Note: the PDK is modified. The flow below ran on IHP SG13G2 with a modified .lib file, in which the cells' delays, pin capacitances and power were randomly rescaled. The results are therefore not those of the original IHP SG13G2. The other PDK files (.lef, .gds, wire RC) are unchanged.

File: src/rtl/mem_rd_assembler.sv
// Load-data assembler: rotates/merges dcache lines or takes IO data, size-masks, strobes result.
// Optional sign fill of upper bytes when MEM_RD_SIGN_EXT_EN is defined.
module mem_rd_assembler #(
  parameter int LINE_BYTES = 16,
  parameter int OUT_BYTES  = 8,
  parameter int IO_W       = 32
) (
  input  logic                            clk,
  input  logic                            rst_n,
  input  logic                            req_vld,
  output logic                            req_rdy,
  input  logic [$clog2(LINE_BYTES)-1:0]   req_offset,
  input  logic [$clog2(OUT_BYTES):0]      req_size,
  input  logic                            req_io,
  input  logic                            req_signed,
  input  logic                            flush,
  input  logic                            dc_hit,
  input  logic [LINE_BYTES*8-1:0]         dc_rd_data,
  output logic                            acc2,
  input  logic                            io_ack,
  input  logic [IO_W-1:0]                 io_rd_data,
  output logic                            rd_vld,
  output logic [OUT_BYTES*8-1:0]          rd_data
);

  localparam int OW = $clog2(LINE_BYTES);
  localparam int SW = $clog2(OUT_BYTES) + 1;
  localparam int DW = OUT_BYTES * 8;

  typedef enum logic [2:0] {
    S_IDLE, S_ACC1, S_ACC2, S_IOW, S_RESP
  } state_t;

  state_t          r_state;
  state_t          w_next;
  logic [OW-1:0]   r_off;
  logic [SW-1:0]   r_size;
  logic            r_io;
  logic            r_sgn;
  logic [DW-1:0]   r_mdr;
  logic [DW-1:0]   r_data;
  logic [SW-1:0]   w_size;
  logic [DW-1:0]   w_rot;
  logic [DW-1:0]   w_asm;
  logic [DW-1:0]   w_res;
  logic            w_split;
  logic            w_done;
  logic            w_fill;
  logic            w_take;

  assign w_take = (r_state == S_IDLE) && req_vld;

  // Out-of-range sizes mean a full-width load.
  assign w_size = (req_size == '0 || int'(req_size) > OUT_BYTES)
                ? SW'(OUT_BYTES) : req_size;

  assign w_split = (int'(r_off) + int'(r_size)) > LINE_BYTES;

  always_ff @(posedge clk or negedge rst_n) begin
    if (!rst_n) r_state <= S_IDLE;
    else        r_state <= w_next;
  end

  always_comb begin
    w_next = r_state;
    case (r_state)
      S_IDLE: if (req_vld) w_next = req_io ? S_IOW : S_ACC1;
      S_ACC1: begin
        if (flush)       w_next = S_IDLE;
        else if (dc_hit) w_next = w_split ? S_ACC2 : S_RESP;
      end
      S_ACC2: begin
        if (flush)       w_next = S_IDLE;
        else if (dc_hit) w_next = S_RESP;
      end
      S_IOW: begin
        if (flush)       w_next = S_IDLE;
        else if (io_ack) w_next = S_RESP;
      end
      S_RESP:  w_next = S_IDLE;
      default: w_next = S_IDLE;
    endcase
  end

  always_comb begin
    req_rdy = (r_state == S_IDLE);
    acc2    = (r_state == S_ACC2);
    rd_vld  = (r_state == S_RESP);
  end

  assign w_done = !flush &&
                  ((r_state == S_ACC1 && dc_hit && !w_split) ||
                   (r_state == S_ACC2 && dc_hit) ||
                   (r_state == S_IOW  && io_ack));

  always_comb begin
    w_rot = '0;
    for (int i = 0; i < OUT_BYTES; i++)
      w_rot[i*8 +: 8] =
        dc_rd_data[8*((i + int'(r_off)) % LINE_BYTES) +: 8];
  end

  // Second access: bytes still inside the first line come from the MDR.
  always_comb begin
    w_asm = '0;
    unique case (1'b1)
      (r_state == S_IOW):  w_asm[IO_W-1:0] = io_rd_data;
      (r_state == S_ACC2): begin
        for (int i = 0; i < OUT_BYTES; i++)
          w_asm[i*8 +: 8] = (i + int'(r_off) < LINE_BYTES)
                          ? r_mdr[i*8 +: 8] : w_rot[i*8 +: 8];
      end
      default:             w_asm = w_rot;
    endcase
  end

`ifdef MEM_RD_SIGN_EXT_EN
  assign w_fill = r_sgn && w_asm[8*int'(r_size)-1];
`else
  logic w_unused_sgn;
  assign w_unused_sgn = r_sgn;
  assign w_fill       = 1'b0;
`endif

  always_comb begin
    w_res = w_asm;
    for (int i = 0; i < OUT_BYTES; i++)
      if (i >= int'(r_size)) w_res[i*8 +: 8] = {8{w_fill}};
  end

  always_ff @(posedge clk or negedge rst_n) begin
    if (!rst_n) begin
      r_off  <= '0;
      r_size <= SW'(OUT_BYTES);
      r_io   <= 1'b0;
      r_sgn  <= 1'b0;
      r_mdr  <= '0;
      r_data <= '0;
    end else begin
      if (w_take) begin
        r_off  <= req_offset;
        r_size <= w_size;
        r_io   <= req_io;
        r_sgn  <= req_signed;
      end
      if (r_state == S_ACC1 && dc_hit && w_split && !flush)
        r_mdr <= w_rot;
      if (w_done)
        r_data <= w_res;
    end
  end

  assign rd_data = r_data;

endmodule
File: config.mk
export PLATFORM = ihp-sg13g2
export DESIGN_NAME = mem_rd_assembler
export DESIGN_NICKNAME = d
export VERILOG_FILES = /design/src/rtl/mem_rd_assembler.sv
export SDC_FILE = /design/constraint.sdc
export NUM_CORES = 1
export LEC_CHECK = 0
export BUFFER_PORTS_ARGS = -buffer_cell sg13g2_buf_1
export CORE_UTILIZATION = 40
export DETAILED_ROUTE_END_ITERATION = 8
export GPL_TIMING_DRIVEN = 0
export LIB_FILES = /design/modified/sg13g2_stdcell_typ_1p20V_25C.lib
export MAX_ROUTING_LAYER = Metal4
export PLACE_DENSITY = 0.66
export SETUP_SLACK_MARGIN = 0.4
export SYNTH_ARGS = -nofsm -noshare
export SYNTH_HDL_FRONTEND = slang
export SYNTH_SLANG_ARGS = --single-unit
File: constraint.sdc
create_clock -name clk -period 1.15 [get_ports clk]
set_input_delay 0.0575 -clock clk [delete_from_list [all_inputs] [get_ports clk]]
set_output_delay 0.0575 -clock clk [all_outputs]
set_load 0.02 [all_outputs]
File: ihp-sg13g2_excerpts/config.mk
# From ihp-sg13g2/config.mk (excerpt)
# The design's config.mk overrides what is set with ?=.
export DONT_USE_CELLS += \
sg13g2_lgcp_1 \
sg13g2_sighold \
sg13g2_slgcp_1 \
sg13g2_dfrbp_2
export MIN_ROUTING_LAYER    ?= Metal2
export MAX_ROUTING_LAYER    ?= Metal5
File: ihp-sg13g2_excerpts/tech.lef
# From ihp-sg13g2/lef/sg13g2_tech.lef (excerpt)
LAYER Metal1
  TYPE ROUTING ;
  DIRECTION HORIZONTAL ;
  PITCH 0.42 ;
  WIDTH 0.16 ;
END Metal1
LAYER Metal2
  TYPE ROUTING ;
  DIRECTION VERTICAL ;
  PITCH 0.48 ;
  WIDTH 0.20 ;
END Metal2
LAYER Metal3
  TYPE ROUTING ;
  DIRECTION HORIZONTAL ;
  PITCH 0.42 ;
  WIDTH 0.20 ;
END Metal3
LAYER Metal4
  TYPE ROUTING ;
  DIRECTION VERTICAL ;
  PITCH 0.48 ;
  WIDTH 0.20 ;
END Metal4
LAYER Metal5
  TYPE ROUTING ;
  DIRECTION HORIZONTAL ;
  PITCH 0.42 ;
  WIDTH 0.20 ;
END Metal5
# From ihp-sg13g2/lef/sg13g2_stdcell.lef (excerpt)
SITE CoreSite
  CLASS CORE ;
  SIZE 0.48 BY 3.78 ;
END CoreSite
File: ihp-sg13g2_excerpts/setRC.tcl
# From ihp-sg13g2/setRC.tcl (excerpt)
# kohm/um and pF/um, for estimates until the routed wires are extracted.
set_layer_rc -layer Metal2 -resistance 2.53519E-03 -capacitance 1.69121E-04
set_layer_rc -layer Metal3 -resistance 1.54329E-03 -capacitance 1.82832E-04
set_layer_rc -layer Metal4 -resistance 6.31424E-04 -capacitance 1.66454E-04
set_layer_rc -layer Metal5 -resistance 6.84051E-04 -capacitance 8.57431E-05
set_wire_rc -signal -resistance 2.07259E-03 -capacitance 1.73072E-04
set_wire_rc -clock -resistance 2.48603E-03 -capacitance 1.44812E-04
File: ihp-sg13g2_excerpts/modified/cells.lib
/* Modified .lib (not the original IHP SG13G2 values) */
/* An excerpt, not the whole library; the values are the modified ones that the flow read. Cells:
   for some kinds of gate, the type with the most total area after synthesis of the first run. It
   also covers part of the worst setup path after synthesis of the first run. Some of that path's
   arcs have their delay table, with only the index points near the path's slews and loads. Where
   several tables fit an arc's edges, the slowest sets its delay; tables that set no delay on this
   path are left out. The other tables are samples, cut to their first index points. Everything else
   is left out. */
/* /design/modified/sg13g2_stdcell_typ_1p20V_25C.lib (modified) */
library (sg13g2_stdcell_typ_1p20V_25C) {
  delay_model : table_lookup;
  capacitive_load_unit (1,pf);
  leakage_power_unit : "1pW";
  time_unit : "1ns";
  voltage_unit : "1V";
  nom_voltage : 1.2;
  power_lut_template (POWER_7x7ds1) {
    variable_1 : input_transition_time;
    variable_2 : total_output_net_capacitance;
  }
  lu_table_template (TIMING_DELAY_7x7ds1) {
    variable_1 : input_net_transition;
    variable_2 : total_output_net_capacitance;
  }
  power_lut_template (passive_POWER_7x1ds1) {
    variable_1 : input_transition_time;
  }
  cell (sg13g2_a221oi_1) {
    area : 14.5152;
    cell_leakage_power : 238.363;
    pin (Y) {
      direction : "output";
      function : "!((A1*A2)+(B1*B2)+C1)";
      timing () {
        related_pin : "A1";
        timing_sense : negative_unate;
        timing_type : combinational;
        cell_rise (TIMING_DELAY_7x7ds1) {
          index_1 ("0.0186, 0.0966");
          index_2 ("0.001, 0.0234, 0.039");
          values ( \
            "0.0619382, 0.178263, 0.258054", \
            "0.0783795, 0.195924, 0.275914" \
          );
        }
      }
      internal_power () {
        related_pin : "C1";
        rise_power (POWER_7x7ds1) {
          index_1 ("0.0186, 0.0966, 0.174");
          index_2 ("0.001, 0.0234");
          values ( \
            "0.00557728, 0.0060449", \
            "0.00536285, 0.00568725", \
            "0.00556429, 0.00569466" \
          );
        }
      }
    }
    pin (A1) {
      direction : "input";
      capacitance : 0.00341153;
    }
    pin (A2) {
      direction : "input";
      capacitance : 0.00345284;
    }
    pin (B1) {
      direction : "input";
      capacitance : 0.00336321;
    }
    pin (B2) {
      direction : "input";
      capacitance : 0.00347368;
    }
    pin (C1) {
      direction : "input";
      capacitance : 0.00328429;
    }
  }
  cell (sg13g2_and2_1) {
    area : 9.072;
    cell_leakage_power : 335.768;
    pin (X) {
      direction : "output";
      function : "(A*B)";
      timing () {
        related_pin : "B";
        timing_sense : positive_unate;
        timing_type : combinational;
        cell_fall (TIMING_DELAY_7x7ds1) {
          index_1 ("0.0186, 0.0966");
          index_2 ("0.001, 0.0234, 0.039");
          values ( \
            "0.035638, 0.0684197, 0.0887504", \
            "0.0564722, 0.0899099, 0.110324" \
          );
        }
      }
    }
    pin (A) {
      direction : "input";
      capacitance : 0.00256799;
    }
    pin (B) {
      direction : "input";
      capacitance : 0.00256148;
    }
  }
  cell (sg13g2_buf_4) {
    area : 14.5152;
    cell_leakage_power : 792.782;
    pin (X) {
      direction : "output";
      function : "A";
    }
    pin (A) {
      direction : "input";
      capacitance : 0.00310981;
    }
  }
  cell (sg13g2_buf_8) {
    area : 23.5872;
    pin (X) {
      direction : "output";
      function : "A";
      timing () {
        related_pin : "A";
        timing_sense : positive_unate;
        timing_type : combinational;
        cell_fall (TIMING_DELAY_7x7ds1) {
          index_1 ("0.0186, 0.0966");
          index_2 ("0.001, 0.1872");
          values ( \
            "0.0472806, 0.096438", \
            "0.0751485, 0.125213" \
          );
        }
      }
    }
    pin (A) {
      direction : "input";
      capacitance : 0.00719526;
    }
  }
  cell (sg13g2_dfrbpq_1) {
    area : 48.9888;
    cell_leakage_power : 673.881;
    pin (Q) {
      direction : "output";
      function : "IQ";
      timing () {
        related_pin : "CLK";
        timing_sense : non_unate;
        timing_type : rising_edge;
        cell_fall (TIMING_DELAY_7x7ds1) {
          index_1 ("0.0186, 0.0966, 0.174");
          index_2 ("0.001, 0.0234");
          values ( \
            "0.138857, 0.188206", \
            "0.172705, 0.222168", \
            "0.195459, 0.244896" \
          );
        }
      }
    }
    pin (CLK) {
      direction : "input";
      capacitance : 0.00282507;
      internal_power () {
        rise_power (passive_POWER_7x1ds1) {
          index_1 ("0.0186, 0.0966, 0.174");
          values ( \
            "0.0150236, 0.0144983, 0.0145342" \
          );
        }
      }
    }
    pin (D) {
      direction : "input";
      capacitance : 0.00144801;
    }
    pin (RESET_B) {
      direction : "input";
      capacitance : 0.00518839;
    }
    ff (IQ,IQN) {
      clear : "RESET_B'";
      clocked_on : "CLK";
      next_state : "D";
    }
  }
  cell (sg13g2_inv_1) {
    area : 5.4432;
    cell_leakage_power : 156.248;
    pin (Y) {
      direction : "output";
      function : "!(A)";
    }
    pin (A) {
      direction : "input";
      capacitance : 0.00246601;
    }
  }
  cell (sg13g2_inv_4) {
    area : 10.8864;
    pin (Y) {
      direction : "output";
      function : "!(A)";
      timing () {
        related_pin : "A";
        timing_sense : negative_unate;
        timing_type : combinational;
        cell_rise (TIMING_DELAY_7x7ds1) {
          index_1 ("0.0186, 0.0966, 0.174");
          index_2 ("0.001, 0.0936, 0.156");
          values ( \
            "0.0103602, 0.052334, 0.0792459", \
            "0.0192609, 0.0786309, 0.106584", \
            "0.023542, 0.0994108, 0.130724" \
          );
        }
      }
    }
    pin (A) {
      direction : "input";
      capacitance : 0.00965015;
    }
  }
  cell (sg13g2_mux2_1) {
    area : 18.144;
    cell_leakage_power : 354.728;
    pin (X) {
      direction : "output";
      function : "(!S*A0)+(S*A1)";
      timing () {
        related_pin : "S";
        timing_sense : negative_unate;
        timing_type : combinational;
        when : "(A0 * !A1)";
        cell_fall (TIMING_DELAY_7x7ds1) {
          index_1 ("0.0186, 0.0966, 0.174");
          index_2 ("0.001, 0.0234");
          values ( \
            "0.0845503, 0.124857", \
            "0.104915, 0.145178", \
            "0.117892, 0.158083" \
          );
        }
      }
      internal_power () {
        related_pin : "S";
        rise_power (POWER_7x7ds1) {
          index_1 ("0.0186, 0.0966");
          index_2 ("0.001, 0.0234");
          values ( \
            "0.0147044, 0.0153209", \
            "0.0145564, 0.0151417" \
          );
        }
      }
    }
    pin (A0) {
      direction : "input";
      capacitance : 0.00305861;
    }
    pin (A1) {
      direction : "input";
      capacitance : 0.00317307;
    }
    pin (S) {
      direction : "input";
      capacitance : 0.00555534;
    }
  }
  cell (sg13g2_nand2_1) {
    area : 7.2576;
    cell_leakage_power : 223.425;
    pin (Y) {
      direction : "output";
      function : "!(A*B)";
    }
    pin (A) {
      direction : "input";
      capacitance : 0.00242418;
    }
    pin (B) {
      direction : "input";
      capacitance : 0.00250162;
    }
  }
  cell (sg13g2_nand4_1) {
    area : 10.8864;
    pin (Y) {
      direction : "output";
      function : "!(A*B*C*D)";
      timing () {
        related_pin : "C";
        timing_sense : negative_unate;
        timing_type : combinational;
        cell_fall (TIMING_DELAY_7x7ds1) {
          index_1 ("0.0186, 0.0966");
          index_2 ("0.001, 0.0234, 0.039");
          values ( \
            "0.0783978, 0.254543, 0.375825", \
            "0.103792, 0.284231, 0.405926" \
          );
        }
      }
    }
    pin (A) {
      direction : "input";
      capacitance : 0.00241167;
    }
    pin (B) {
      direction : "input";
      capacitance : 0.00252869;
    }
    pin (C) {
      direction : "input";
      capacitance : 0.00254442;
    }
    pin (D) {
      direction : "input";
      capacitance : 0.00251945;
    }
  }
  cell (sg13g2_nor2_1) {
    area : 7.2576;
    cell_leakage_power : 192.383;
    pin (Y) {
      direction : "output";
      function : "!(A+B)";
    }
    pin (A) {
      direction : "input";
      capacitance : 0.00288865;
    }
    pin (B) {
      direction : "input";
      capacitance : 0.00277311;
    }
  }
  cell (sg13g2_nor4_2) {
    area : 21.7728;
    pin (Y) {
      direction : "output";
      function : "!(A+B+C+D)";
      timing () {
        related_pin : "B";
        timing_sense : negative_unate;
        timing_type : combinational;
        cell_rise (TIMING_DELAY_7x7ds1) {
          index_1 ("0.0186, 0.0966, 0.174");
          index_2 ("0.001, 0.0468");
          values ( \
            "0.10321, 0.369773", \
            "0.127819, 0.395671", \
            "0.143835, 0.416268" \
          );
        }
      }
    }
    pin (A) {
      direction : "input";
      capacitance : 0.00547094;
    }
    pin (B) {
      direction : "input";
      capacitance : 0.0054313;
    }
    pin (C) {
      direction : "input";
      capacitance : 0.00538846;
    }
    pin (D) {
      direction : "input";
      capacitance : 0.00525727;
    }
  }
  cell (sg13g2_o21ai_1) {
    area : 9.072;
    cell_leakage_power : 340.662;
    pin (Y) {
      direction : "output";
      function : "!((A1+A2)*B1)";
      timing () {
        related_pin : "A1";
        timing_sense : negative_unate;
        timing_type : combinational;
        cell_rise (TIMING_DELAY_7x7ds1) {
          index_1 ("0.0186, 0.0966");
          index_2 ("0.001, 0.0234, 0.039");
          values ( \
            "0.0461206, 0.154303, 0.228379", \
            "0.0657903, 0.176662, 0.250934" \
          );
        }
      }
    }
    pin (A1) {
      direction : "input";
      capacitance : 0.00286582;
    }
    pin (A2) {
      direction : "input";
      capacitance : 0.00283951;
    }
    pin (B1) {
      direction : "input";
      capacitance : 0.00272819;
    }
  }
  cell (sg13g2_xnor2_1) {
    area : 14.5152;
    cell_leakage_power : 494.708;
    pin (Y) {
      direction : "output";
      function : "!(A^B)";
      timing () {
        related_pin : "A";
        timing_sense : non_unate;
        timing_type : combinational;
        cell_rise (TIMING_DELAY_7x7ds1) {
          index_1 ("0.0186, 0.0966");
          index_2 ("0.001, 0.0234");
          values ( \
            "0.0603797, 0.206921", \
            "0.090951, 0.242627" \
          );
        }
      }
    }
    pin (A) {
      direction : "input";
      capacitance : 0.00539692;
    }
    pin (B) {
      direction : "input";
      capacitance : 0.00488478;
    }
  }
}
# results with the modified .lib
; After elaboration in Yosys (flattened, before gate mapping)
; Cells that the tools add are included.
[word_totals]
elab_cells = 106
reg_bits = 139
[op_classes]
n_bitwise = 7
n_eq_ne = 8
mux = 29
addsub = 8
shift = 8
order_cmp = 18
reduce_logical = 23
[op_table]
columns = op, n
row1 = 128-bit by 8-bit indexed part select with 8-bit output, 8
row2 = 8-bit 2-to-1 mux, 16
row3 = 32-bit case mux with 2 select lines, 2
row4 = 5-bit less-than comparator (second input constant), 7
row5 = 4-bit OR reduction, 7
row6 = 3-bit 2-to-1 mux, 8
row7 = 3-bit by 4-bit adder with 5-bit output (first input constant), 4
row8 = 3-bit by 4-bit >= comparator with 1-bit output (first input constant), 4
row9 = 3-bit case mux with 4 select lines, 1
row10 = 2-bit by 4-bit adder with 5-bit output (first input constant), 2
row11 = 3-bit != test (second input constant), 3
row12 = 1-bit by 4-bit >= comparator with 1-bit output (first input constant), 2
row13 = 2-bit by 4-bit >= comparator with 1-bit output (first input constant), 2
row14 = 1-bit logical AND, 8
row15 = 1-bit AND (first input constant), 7
row16 = 3-bit by 2-bit equality test with 1-bit output (second input constant), 2
row17 = 1-bit by 4-bit adder with 5-bit output (first input constant), 1
row18 = 4-bit by 4-bit adder with 5-bit output, 1
row19 = 5-bit greater-than comparator (second input constant), 1
row20 = 4-bit by 5-bit less-than comparator with 1-bit output (second input constant), 1
row21 = 4-bit greater-than comparator (second input constant), 1
row22 = 4-bit logical NOT, 1
row23 = 4-bit 2-to-1 mux, 1
row24 = 4-bit AND reduction, 1
row25 = 7 further kinds, 10

; Depth between registers and ports, before layout
; Gate-level depths: netlist of the first run.
[depth]
word_depth = 7
mapped_depth = 13

; Worst setup path before layout of the first run
; OpenSTA, ideal clock, no wires.
[synth_path]
kind = flip-flop to flip-flop
start = reg r_off[0]
end = reg r_data[18], in the netlist rd_data[18]
setup_slack_ns = 0.130
period_less_slack_ns = 1.020
t_arrival_ns = 0.914
stages_incl_launch_ff = 12
path_buffers = 5
setup_ns = 0.106
cell_sequence = dfrbpq_1 -> buf_8 -> nor4_2 -> nand3b_1 -> nand4_1 -> buf_4 -> and2_1 -> buf_8 -> inv_4 -> buf_16 -> buf_16 -> mux2_1
[synth_between]
elab_chain_cells = 7
elab_cells_between_ends = 15
classes_between = add/sub (2) / order compare (2) / shift (1) / mux (3) / bitwise (1) / reduce/logical (6)
[synth_lines]
columns = item, line
row1 = from (decl), 36  ; logic [OW-1:0] r_off;
row2 = from (signal assigned), 141  ; r_off <= req_offset;
row3 = 2-bit by 4-bit adder with 5-bit output or 4-bit by 4-bit adder with 5-bit output (tied branches), "110, 57"
row4 = 4-bit OR reduction (no line) or 5-bit greater-than comparator (tied branches), n/a
row5 = 1-bit AND (no line) or 1-bit logical NOT (tied branches), n/a
row6 = 128-bit by 8-bit indexed part select with 8-bit output or 1-bit logical AND (tied branches), "100, 92"
row7 = 8-bit 2-to-1 mux or 1-bit logical OR (tied branches), "111, 92"
row8 = 32-bit case mux with 2 select lines or 1-bit logical OR (tied branches), "106, 93"
row9 = 8-bit 2-to-1 mux or 1-bit logical AND (tied branches), "128, 91"
row10 = to (signal assigned), 149  ; r_data <= w_res;
row11 = to (decl), 41  ; logic [DW-1:0] r_data;
; Several ways; a longest one is shown, not always the timed one.
; A chain may end at the register's enable or synchronous reset.

; Worst setup path in the final report of the first run
[layout_path]
start = reg r_off[0]
end = reg r_data[34], in the netlist rd_data[34]
[layout_between]
elab_chain_cells = 7
elab_cells_between_ends = 15
classes_between = add/sub (2) / order compare (2) / shift (1) / mux (3) / bitwise (1) / reduce/logical (6)
[layout_lines]
columns = item, line
row1 = 3-bit by 4-bit adder with 5-bit output or 4-bit by 4-bit adder with 5-bit output (tied branches), "110, 57"
row2 = 4-bit OR reduction (no line) or 5-bit greater-than comparator (tied branches), n/a
row3 = 1-bit AND (no line) or 1-bit logical NOT (tied branches), n/a
row4 = 128-bit by 8-bit indexed part select with 8-bit output or 1-bit logical AND (tied branches), "100, 92"
row5 = 8-bit 2-to-1 mux or 1-bit logical OR (tied branches), "111, 92"
row6 = 32-bit case mux with 2 select lines or 1-bit logical OR (tied branches), "106, 93"
row7 = 8-bit 2-to-1 mux or 1-bit logical AND (tied branches), "128, 91"
; Several ways; a longest one is shown, not always the timed one.

; The excerpt's cells in the synthesized netlist of the first run
[synth_cell_usage]
columns = lib_cell, n, area_um2
row1 = dfrbpq_1, 139, 6809.4
row2 = mux2_1, 365, 6622.6
row3 = a221oi_1, 41, 595.1
row4 = nand2_1, 68, 493.5
row5 = buf_4, 27, 391.9
row6 = buf_8, 14, 330.2
row7 = o21ai_1, 34, 308.4
row8 = nor2_1, 36, 261.3
row9 = and2_1, 12, 108.9
row10 = inv_1, 17, 92.5
row11 = xnor2_1, 6, 87.1
row12 = nand4_1, 2, 21.8
row13 = nor4_2, 1, 21.8
row14 = inv_4, 1, 10.9
row15 = other types (15), 370, 5937.0
row16 = total, 1133, 22092.4

; Slew, load and delay along the worst setup path after synthesis of the first run
; OpenSTA, ideal clock, no wires.
[synth_launch]
kind = flip-flop to flip-flop
launch_clk_at_ns = 0.0000
[synth_path_arcs]
columns = lib_cell, pins, edge_in_out, input_slew_ns, fanout, output_load_pF, cell_delay_ns
row1 = dfrbpq_1, CLK to Q, rise to fall, 0.0000, 1, 0.0071, 0.1442
row2 = buf_8, A to X, fall to fall, 0.0287, 5, 0.0230, 0.0567
row3 = nor4_2, B to Y, fall to rise, 0.0184, 2, 0.0048, 0.1250
row4 = nand3b_1, A_N to Y, rise to rise, 0.0998, 2, 0.0052, 0.1006
row5 = nand4_1, C to Y, rise to fall, 0.0450, 1, 0.0030, 0.1027
row6 = buf_4, A to X, fall to fall, 0.0748, 9, 0.0231, 0.0786
row7 = and2_1, B to X, fall to fall, 0.0256, 1, 0.0071, 0.0464
row8 = buf_8, A to X, fall to fall, 0.0192, 8, 0.0328, 0.0559
row9 = inv_4, A to Y, fall to rise, 0.0209, 1, 0.0146, 0.0168
row10 = buf_16, A to X, rise to rise, 0.0142, 5, 0.0638, 0.0497
row11 = buf_16, A to X, rise to rise, 0.0222, 10, 0.0561, 0.0514
row12 = mux2_1, S to X, rise to fall, 0.0210, 1, 0.0015, 0.0860
[synth_path_end]
t_arrival_ns = 0.9140
required_time_ns = 1.0442
setup_slack_ns = 0.1302

# results with the modified .lib
==> results of run 1 <==
metrics by stage:
stage,worst slack [ns],cells,setup TNS [ns],instance area [sq um]
2_1_floorplan,0.137,1133,0,22800
3_5_place_dp,-1.05,1486,-78.07,25400
5_1_grt,-0.169,1721,-12.34,32200
3_3_place_gp,-1.83,1374,-244.26,24600
6_report,-0.123,1721,-5.27,32200
4_1_cts,-0.0999,1664,-4.26,30900
synth_stat cells:
library cell  number  area, sq um
nor4_2             1         21.8
buf_16             5          227
nor2b_1            5         45.4
and2_1            12          109
nor2_2             2         21.8
mux4_1            80         3050
nand3_1           40          363
xor2_1             2         29.0
nor3_2             1         16.3
o21ai_1           34          308
nand3b_1           7         88.9
nand4_1            2         21.8
mux2_1           365         6620
a221oi_1          41          595
buf_8             14          330
nor2_1            36          261
buf_2             42          381
xnor2_1            6         87.1
a22oi_1           41          445
inv_4              1         10.9
nor3_1             6         54.4
a21o_1            10          127
nand2_1           68          494
nand2b_1          21          191
buf_1             44          319
dfrbpq_1         139         6810
inv_1             17         92.5
a21oi_1           64          581
buf_4             27          392
final timing paths:
path / from / to
setup reg to reg: r_off[0] / rd_data[34]
min in group asynchronous: rst_n / rd_data[49]
hold reg to reg: rd_data[48] / rd_data[48]
setup / recovery: r_off[0] / rd_data[34]
hold / removal: io_rd_data[22] / rd_data[22]
max in group asynchronous: rst_n / rd_data[33]
final cells by class:
class | count | area (sq um)
buffer | 132 | 2880
clock buffer | 60 | 1660
fill | 2567 | 22000
inverter | 18 | 111
multi-input combinational | 844 | 13700
sequential | 139 | 6810
timing repair buffer | 528 | 7050
metal layers:
layer | vias to the layer above | global-route usage, % | share of wire [%]
Metal5 | - | - | 0
Metal2 | 6215 | 31.9 | 43
Metal1 | 5670 | - | -
Metal4 | 0 | 2.42 | 12
Metal3 | 1084 | 23.4 | 45
placed cells by master (no fill, tap or decap):
cell type,netlist,layout
buf_1,44,377
mux2_1,365,351
dfrbpq_1,139,137
buf_16,5,105
buf_8,14,104
mux4_1,80,80
buf_2,42,63
nand2_1,68,62
a21oi_1,64,59
buf_4,27,50
a22oi_1,41,41
a221oi_1,41,41
nand3_1,40,40
o21ai_1,34,34
nor2_1,36,33
nand2b_1,21,21
dlygate4sd3_1,0,21
inv_1,17,15
mux2_2,0,14
and2_1,12,12
a21o_1,10,10
nand3b_1,7,7
nand2_2,0,6
xnor2_1,6,6
nor3_2,1,5
a21oi_2,0,5
nor2_2,2,5
nor2b_1,5,3
nor2b_2,0,2
inv_4,1,2
xor2_1,2,2
nand4_1,2,2
nor3_1,6,2
dfrbpq_2,0,2
inv_2,0,1
nor4_2,1,1
critical path, cell delays in order, from the launching register on:
cell      delay (ns)
dfrbpq_1        0.15
buf_8           0.06
buf_16          0.05
buf_16          0.05
buf_16          0.05
buf_16          0.05
buf_16          0.05
buf_16          0.05
buf_8           0.05
buf_8           0.05
buf_16          0.05
mux4_1          0.15
nand3_1         0.09
nand2_1         0.06
a221oi_1        0.03
a221oi_1        0.09
a21o_1          0.06
cell families after synthesis:
logic type | Yosys count | synth area share, %
compound gates | 190 | 9.31
simple gates | 201 | 7.64
buf+inv | 150 | 7.93
flops | 139 | 30.8
xor+xnor | 8 | 0.526
mux | 445 | 43.8
sequential cells by signal, summed over array words and instances, names as in the netlist:
register	cells
r_size	4
r_state	3
r_off	4
rd_data	64
r_mdr	64
repair_timing:
| action | CTS | global route |
|---|---|---|
| gates resized for setup | 370 | 83 |
| setup buffers | 97 | 57 |
| hold buffers | 21 | 0 |
| pin swaps | 49 | 32 |
| endpoints found under the hold margin | 17 | 0 |
| setup endpoints to repair | 158 | 174 |
where the power goes:
part           internal [uW]  switching (uW)
logic                  35800           16300
registers              13000             681
clock network           8100            1890
total                  56900           18900
==> results.py, run 1 <==
metrics = {
    "route": {
        "drtAntennaViolNets": 0,
        "wl_metal4_microns": 10300,
        "vias": 13000,
        "drcViolationCount": 0,
        "metal2Wirelength_microns": 35200,
        "detail_route.vias_per_cell": 7.54,
        "wl_per_cell_microns": 48.0,
        "wirelength_microns": 82600,
        "route.metal3.wl_microns": 37100,
        "drtIter0Drc": 1311,
        "dr.pass1.iters": 5,
    },
    "pwr": {
        "vdd_drop_max_uv": 57300,
        "total_power_uw": 75800,
        "leakagePower_uw": 3.13,
        "p_per_area_nw_per_um2": 2360,
    },
    "synthesis": {
        "ys_types": 29,
        "synth_area_sq_um": 22100,
        "synth_warnings": 1,
        "syn-num-nets": 1309,
        "synthCells": 1133,
        "ys_ff_latch": 139,
        "avgSynthCellArea_sq_um": 19.5,
        "yosysSeqAreaShare_pct": 30.8,
    },
    "floorplan": {
        "coreArea_sq_um": 54100,
        "initial_core_util_pct": 40.8,
        "fp.dieArea_sq_um": 72900,
        "pin_count": 243,
        "die_h_microns": 270,
        "rows": 61,
        "fp.dieW_microns": 270,
        "tap_cells": 0,
    },
    "global_route": {
        "overflow": 0,
        "grt_pass1_vias": 12700,
        "antenna_found_initial": 0,
        "grt_first_pass_wirelength_microns": 112000,
        "grt_max_degree": 17,
        "grt_use_total_pct": 19.6,
    },
    "status": {
        "outcome": "finished with violations",
        "violations": "fanout limit, setup timing",
    },
    "job": {
        "cap_viol_max_count": 0,
    },
    "timing": {
        "rsz0062_at_grt": "yes",
        "min_period_ns": 1.27,
        "fin_crit_sh_pct": 111,
        "setup_viol": 102,
        "drv_fanout": 1,
        "clock_skew_ns": 0.00954,
        "hold_ws_ns": 0.0244,
        "slew_headroom_pct": 89.9,
        "tightest_slew_ns": 0.253,
        "clock.fmax_mhz": 785,
        "maxSlewViolCount": 0,
        "setup_ws_ns": -0.123,
        "hold_viol": 0,
    },
    "finish": {
        "final_nets": 1888,
        "final_core_util_pct": 59.4,
        "syn2layout_area_growth_pct": 45.6,
        "diodes": 0,
        "layout-drive-gt1-share_pct": 21.2,
    },
    "hold_path": {
        "hold_class": "input port to register",
        "hold_path_depth": 4,
    },
    "setup_path": {
        "end_kind": "register",
        "cp.required_ns": 1.30,
        "arrival_ns": 1.42,
        "reg2reg_setup_slack_ns": -0.12,
        "rr_worst_depth": 16,
        "path_class": "register to register",
        "cp_max_fo": 5,
        "worstSetupStartpointType": "register",
    },
    "placed_design": {
        "io_buffers": 241,
        "gp_congestion": 0.721,
        "hpwl_microns": 63100,
    },
    "clock_network": {
        "cts_root_buf": "buf_8",
        "clock_latency_ns": 0.26,
        "clkTransAtPathRegs_ns": 0.02,
        "cts.sinks": 139,
        "cts.path.max_buffers": 3,
        "h-tree-depth": 5,
        "cts_tree": "built",
        "cts_made_buffers": 49,
    },
}
Power figures use the tool's default switching activity.
==> run 2, diff against run 1 <==
--- a/config.mk
+++ b/config.mk
@@ -5,6 +5,7 @@
 export SDC_FILE = /design/constraint.sdc
 export NUM_CORES = 1
 export LEC_CHECK = 0
+export ABC_AREA = 1
 export BUFFER_PORTS_ARGS = -buffer_cell sg13g2_buf_1
 export CORE_UTILIZATION = 40
 export DETAILED_ROUTE_END_ITERATION = 8
# results with the modified .lib
==> results.py, run 2 <==
metrics = {
    "timing": {
        "rsz0062_at_grt": "yes",
        "clock_skew_ns": 0.00914,
        "hold_viol": 0,
        "tightest_slew_ns": 0.302,
        "hold_ws_ns": 0.0262,
        "setup_viol": 130,
        "setup_ws_ns": -0.166,
        "slew_headroom_pct": 88.0,
        "clock.fmax_mhz": 760,
        "maxSlewViolCount": 0,
        "min_period_ns": 1.32,
        "drv_fanout": 1,
        "fin_crit_sh_pct": 114,
    },
    "synthesis": {
        "yosysSeqAreaShare_pct": 29.8,
        "synth_top_cell_by_area": "dfrbpq_1",
        "synth_top_cells_by_count": "a21oi_1 (549), o21ai_1 (269), nand2_1 (263)",
        "avgSynthCellArea_sq_um": 11.8,
        "synth.top_cells.by_area": "dfrbpq_1 (30%), a21oi_1 (22%), o21ai_1 (11%)",
        "synth_most_common_cell": "a21oi_1",
        "ys_types": 25,
        "synth_area_sq_um": 22900,
        "synthCells": 1939,
        "synth_top_area_share_pct": 29.8,
        "ys_ff_latch": 139,
        "synthFlopType": "dfrbpq_1",
        "synth_warnings": 1,
        "syn-num-nets": 2115,
    },
    "placed_design": {
        "hpwl_microns": 74300,
        "gp_congestion": 0.803,
        "place_ws_ns": -0.557,
        "placed_area_sq_um": 26600,
        "io_buffers": 240,
        "place_inst": 2335,
    },
    "setup_path": {
        "rr_worst_depth": 13,
        "arrival_ns": 1.47,
        "cp_max_fo": 8,
        "worstSetupStartpointType": "register",
        "path_cells": "buf_8, buf_16, and2_1, buf_8, buf_1, buf_1, buf_1, o21ai_1, a21oi_1, o21ai_1, a21oi_1, o21ai_1, a21oi_2",
        "critPathSlowestCell": "dfrbpq_1",
        "cp_top_family": "compound AO/OA/AOI/OAI gates",
        "path_class": "register to register",
        "critical-path-max-stage-delay_ns": 0.16,
        "cp_num_cells": 13,
        "worst-path-buf-inv": 6,
        "end_kind": "register",
        "cp.required_ns": 1.30,
    },
    "floorplan": {
        "rows": 62,
        "pin_count": 243,
        "fp.dieW_microns": 274,
        "coreArea_sq_um": 55900,
        "tap_cells": 0,
        "fp.dieArea_sq_um": 75100,
        "die_h_microns": 274,
        "initial_core_util_pct": 40.9,
    },
    "route": {
        "drtAntennaViolNets": 0,
        "wirelength_microns": 98600,
        "drcViolationCount": 0,
        "wl_per_cell_microns": 35.9,
        "vias": 18900,
        "dr.pass1.iters": 7,
        "drtIter0Drc": 2158,
        "detail_route.vias_per_cell": 6.87,
    },
    "finish": {
        "final_common_cell": "buf_1",
        "final_cell_mix": "buf_1 (505), a21oi_1 (339), o21ai_1 (269), a21oi_2 (210), nand2_1 (170)",
        "diodes": 0,
        "stdcell_area_sq_um": 36900,
        "fillers": 2691,
        "layout-drive-gt1-share_pct": 32.7,
        "final_cells": 2747,
        "ff_latch_area_sq_um": 6810,
        "final_nets": 2914,
        "multi_input_area_sq_um": 14600,
        "syn2layout_area_growth_pct": 61.3,
    },
    "status": {
        "outcome": "finished with violations",
        "violations": "fanout limit, setup timing",
    },
    "pwr": {
        "p_per_area_nw_per_um2": 2150,
        "vdd_drop_max_uv": 59300,
        "leakagePower_uw": 3.01,
        "total_power_uw": 79300,
    },
    "hold_path": {
        "hold_class": "input port to register",
        "hold_path_depth": 5,
    },
    "clock_network": {
        "cts_root_buf": "buf_8",
        "clkTransAtPathRegs_ns": 0.02,
        "cts.sinks": 139,
        "cts.path.max_buffers": 3,
        "clock_latency_ns": 0.26,
        "cts_made_buffers": 49,
        "cts_tree": "built",
        "h-tree-depth": 5,
    },
    "global_route": {
        "grt_max_degree": 17,
        "overflow": 0,
        "grt_use_total_pct": 22.5,
        "grt_pass1_vias": 17500,
        "grt_first_pass_wirelength_microns": 139000,
        "antenna_found_initial": 0,
    },
    "job": {
        "cap_viol_max_count": 0,
    },
}
-- run 2: cell types whose count changed after synthesis, moves of 21 or more --
| cell | previous run | this run |
|---|---|---|
| a21oi_1 | 64 | 549 |
| a221oi_1 | 41 | 0 |
| and2_1 | 12 | 76 |
| buf_2 | 42 | 66 |
| inv_1 | 17 | 158 |
| mux2_1 | 365 | 8 |
| mux4_1 | 80 | 0 |
| nand2_1 | 68 | 263 |
| nand2b_1 | 21 | 0 |
| nand3_1 | 40 | 15 |
| nor2_1 | 36 | 134 |
| nor2b_1 | 5 | 40 |
| o21ai_1 | 34 | 269 |
-- run 2: per-stage QoR --
stage,utilization (%),setup TNS [ns]
2_1_floorplan,-,0
3_3_place_gp,45.5,-228.39
3_5_place_dp,47.5,-50.92
4_1_cts,62.7,-1.01
5_1_grt,66.0,-15.65
6_report,66.0,-9.33
-- run 2: final timing paths --
kind / from / end / slack [ns]
setup / recovery: r_off[0] / rd_data[45] / -0.17
hold / removal: io_rd_data[26] / rd_data[26] / 0.03
setup reg to reg: r_off[0] / rd_data[45] / -0.17
hold reg to reg: rd_data[26] / rd_data[26] / 0.22
max in group asynchronous: rst_n / rd_data[1] / 0.43
min in group asynchronous: rst_n / rd_data[62] / 0.21
-- run 2: logic make-up (layout without fill, tap and decap cells) --
group,count (synthesis),after routing,share of synthesized area [%]
compound gates,890,890,36.0
mux,8,8,0.635
flops,139,139,29.8
buf+inv,347,1155,14.5
simple gates,555,555,19.1
-- run 2: repair_timing --
action                                  4_1_cts  5_1_grt
setup buffers                               272       58
endpoints found under the setup margin      157      166
pin swaps                                   267      176
hold endpoints to repair                     21        1
hold buffers                                 21        1
resized for setup                           648      192
-- run 2: cell type report --
cell class	instances	area share, %
multi-input combinational	1453	39.6
timing repair buffer	748	24.7
sequential	139	18.5
buffer	174	9.97
clock buffer	60	4.51
inverter	173	2.79
-- run 2: worst register-to-register path, delay by kind of cell, from the launching register on --
kind / cells / stage delay (ns)
and+or+nand+nor: 1 / 0.05
AOI/OAI and AO/OA: 6 / 0.55
DFF: 1 / 0.16
buffers and inverters: 6 / 0.45
-- run 2: routing by layer --
layer	global-route usage, %	vias to the layer above	routed length (microns)
Metal2	38.6	8728	41600
Metal3	25.3	1879	42600
Metal1	-	8257	-
Metal4	2.85	0	14300
Metal5	-	-	0
-- run 2: power breakdown --
| group | internal (uW) | switching (uW) |
|---|---|---|
| combinational | 32900 | 22300 |
| clock | 8100 | 1760 |
| sequential | 13400 | 865 |
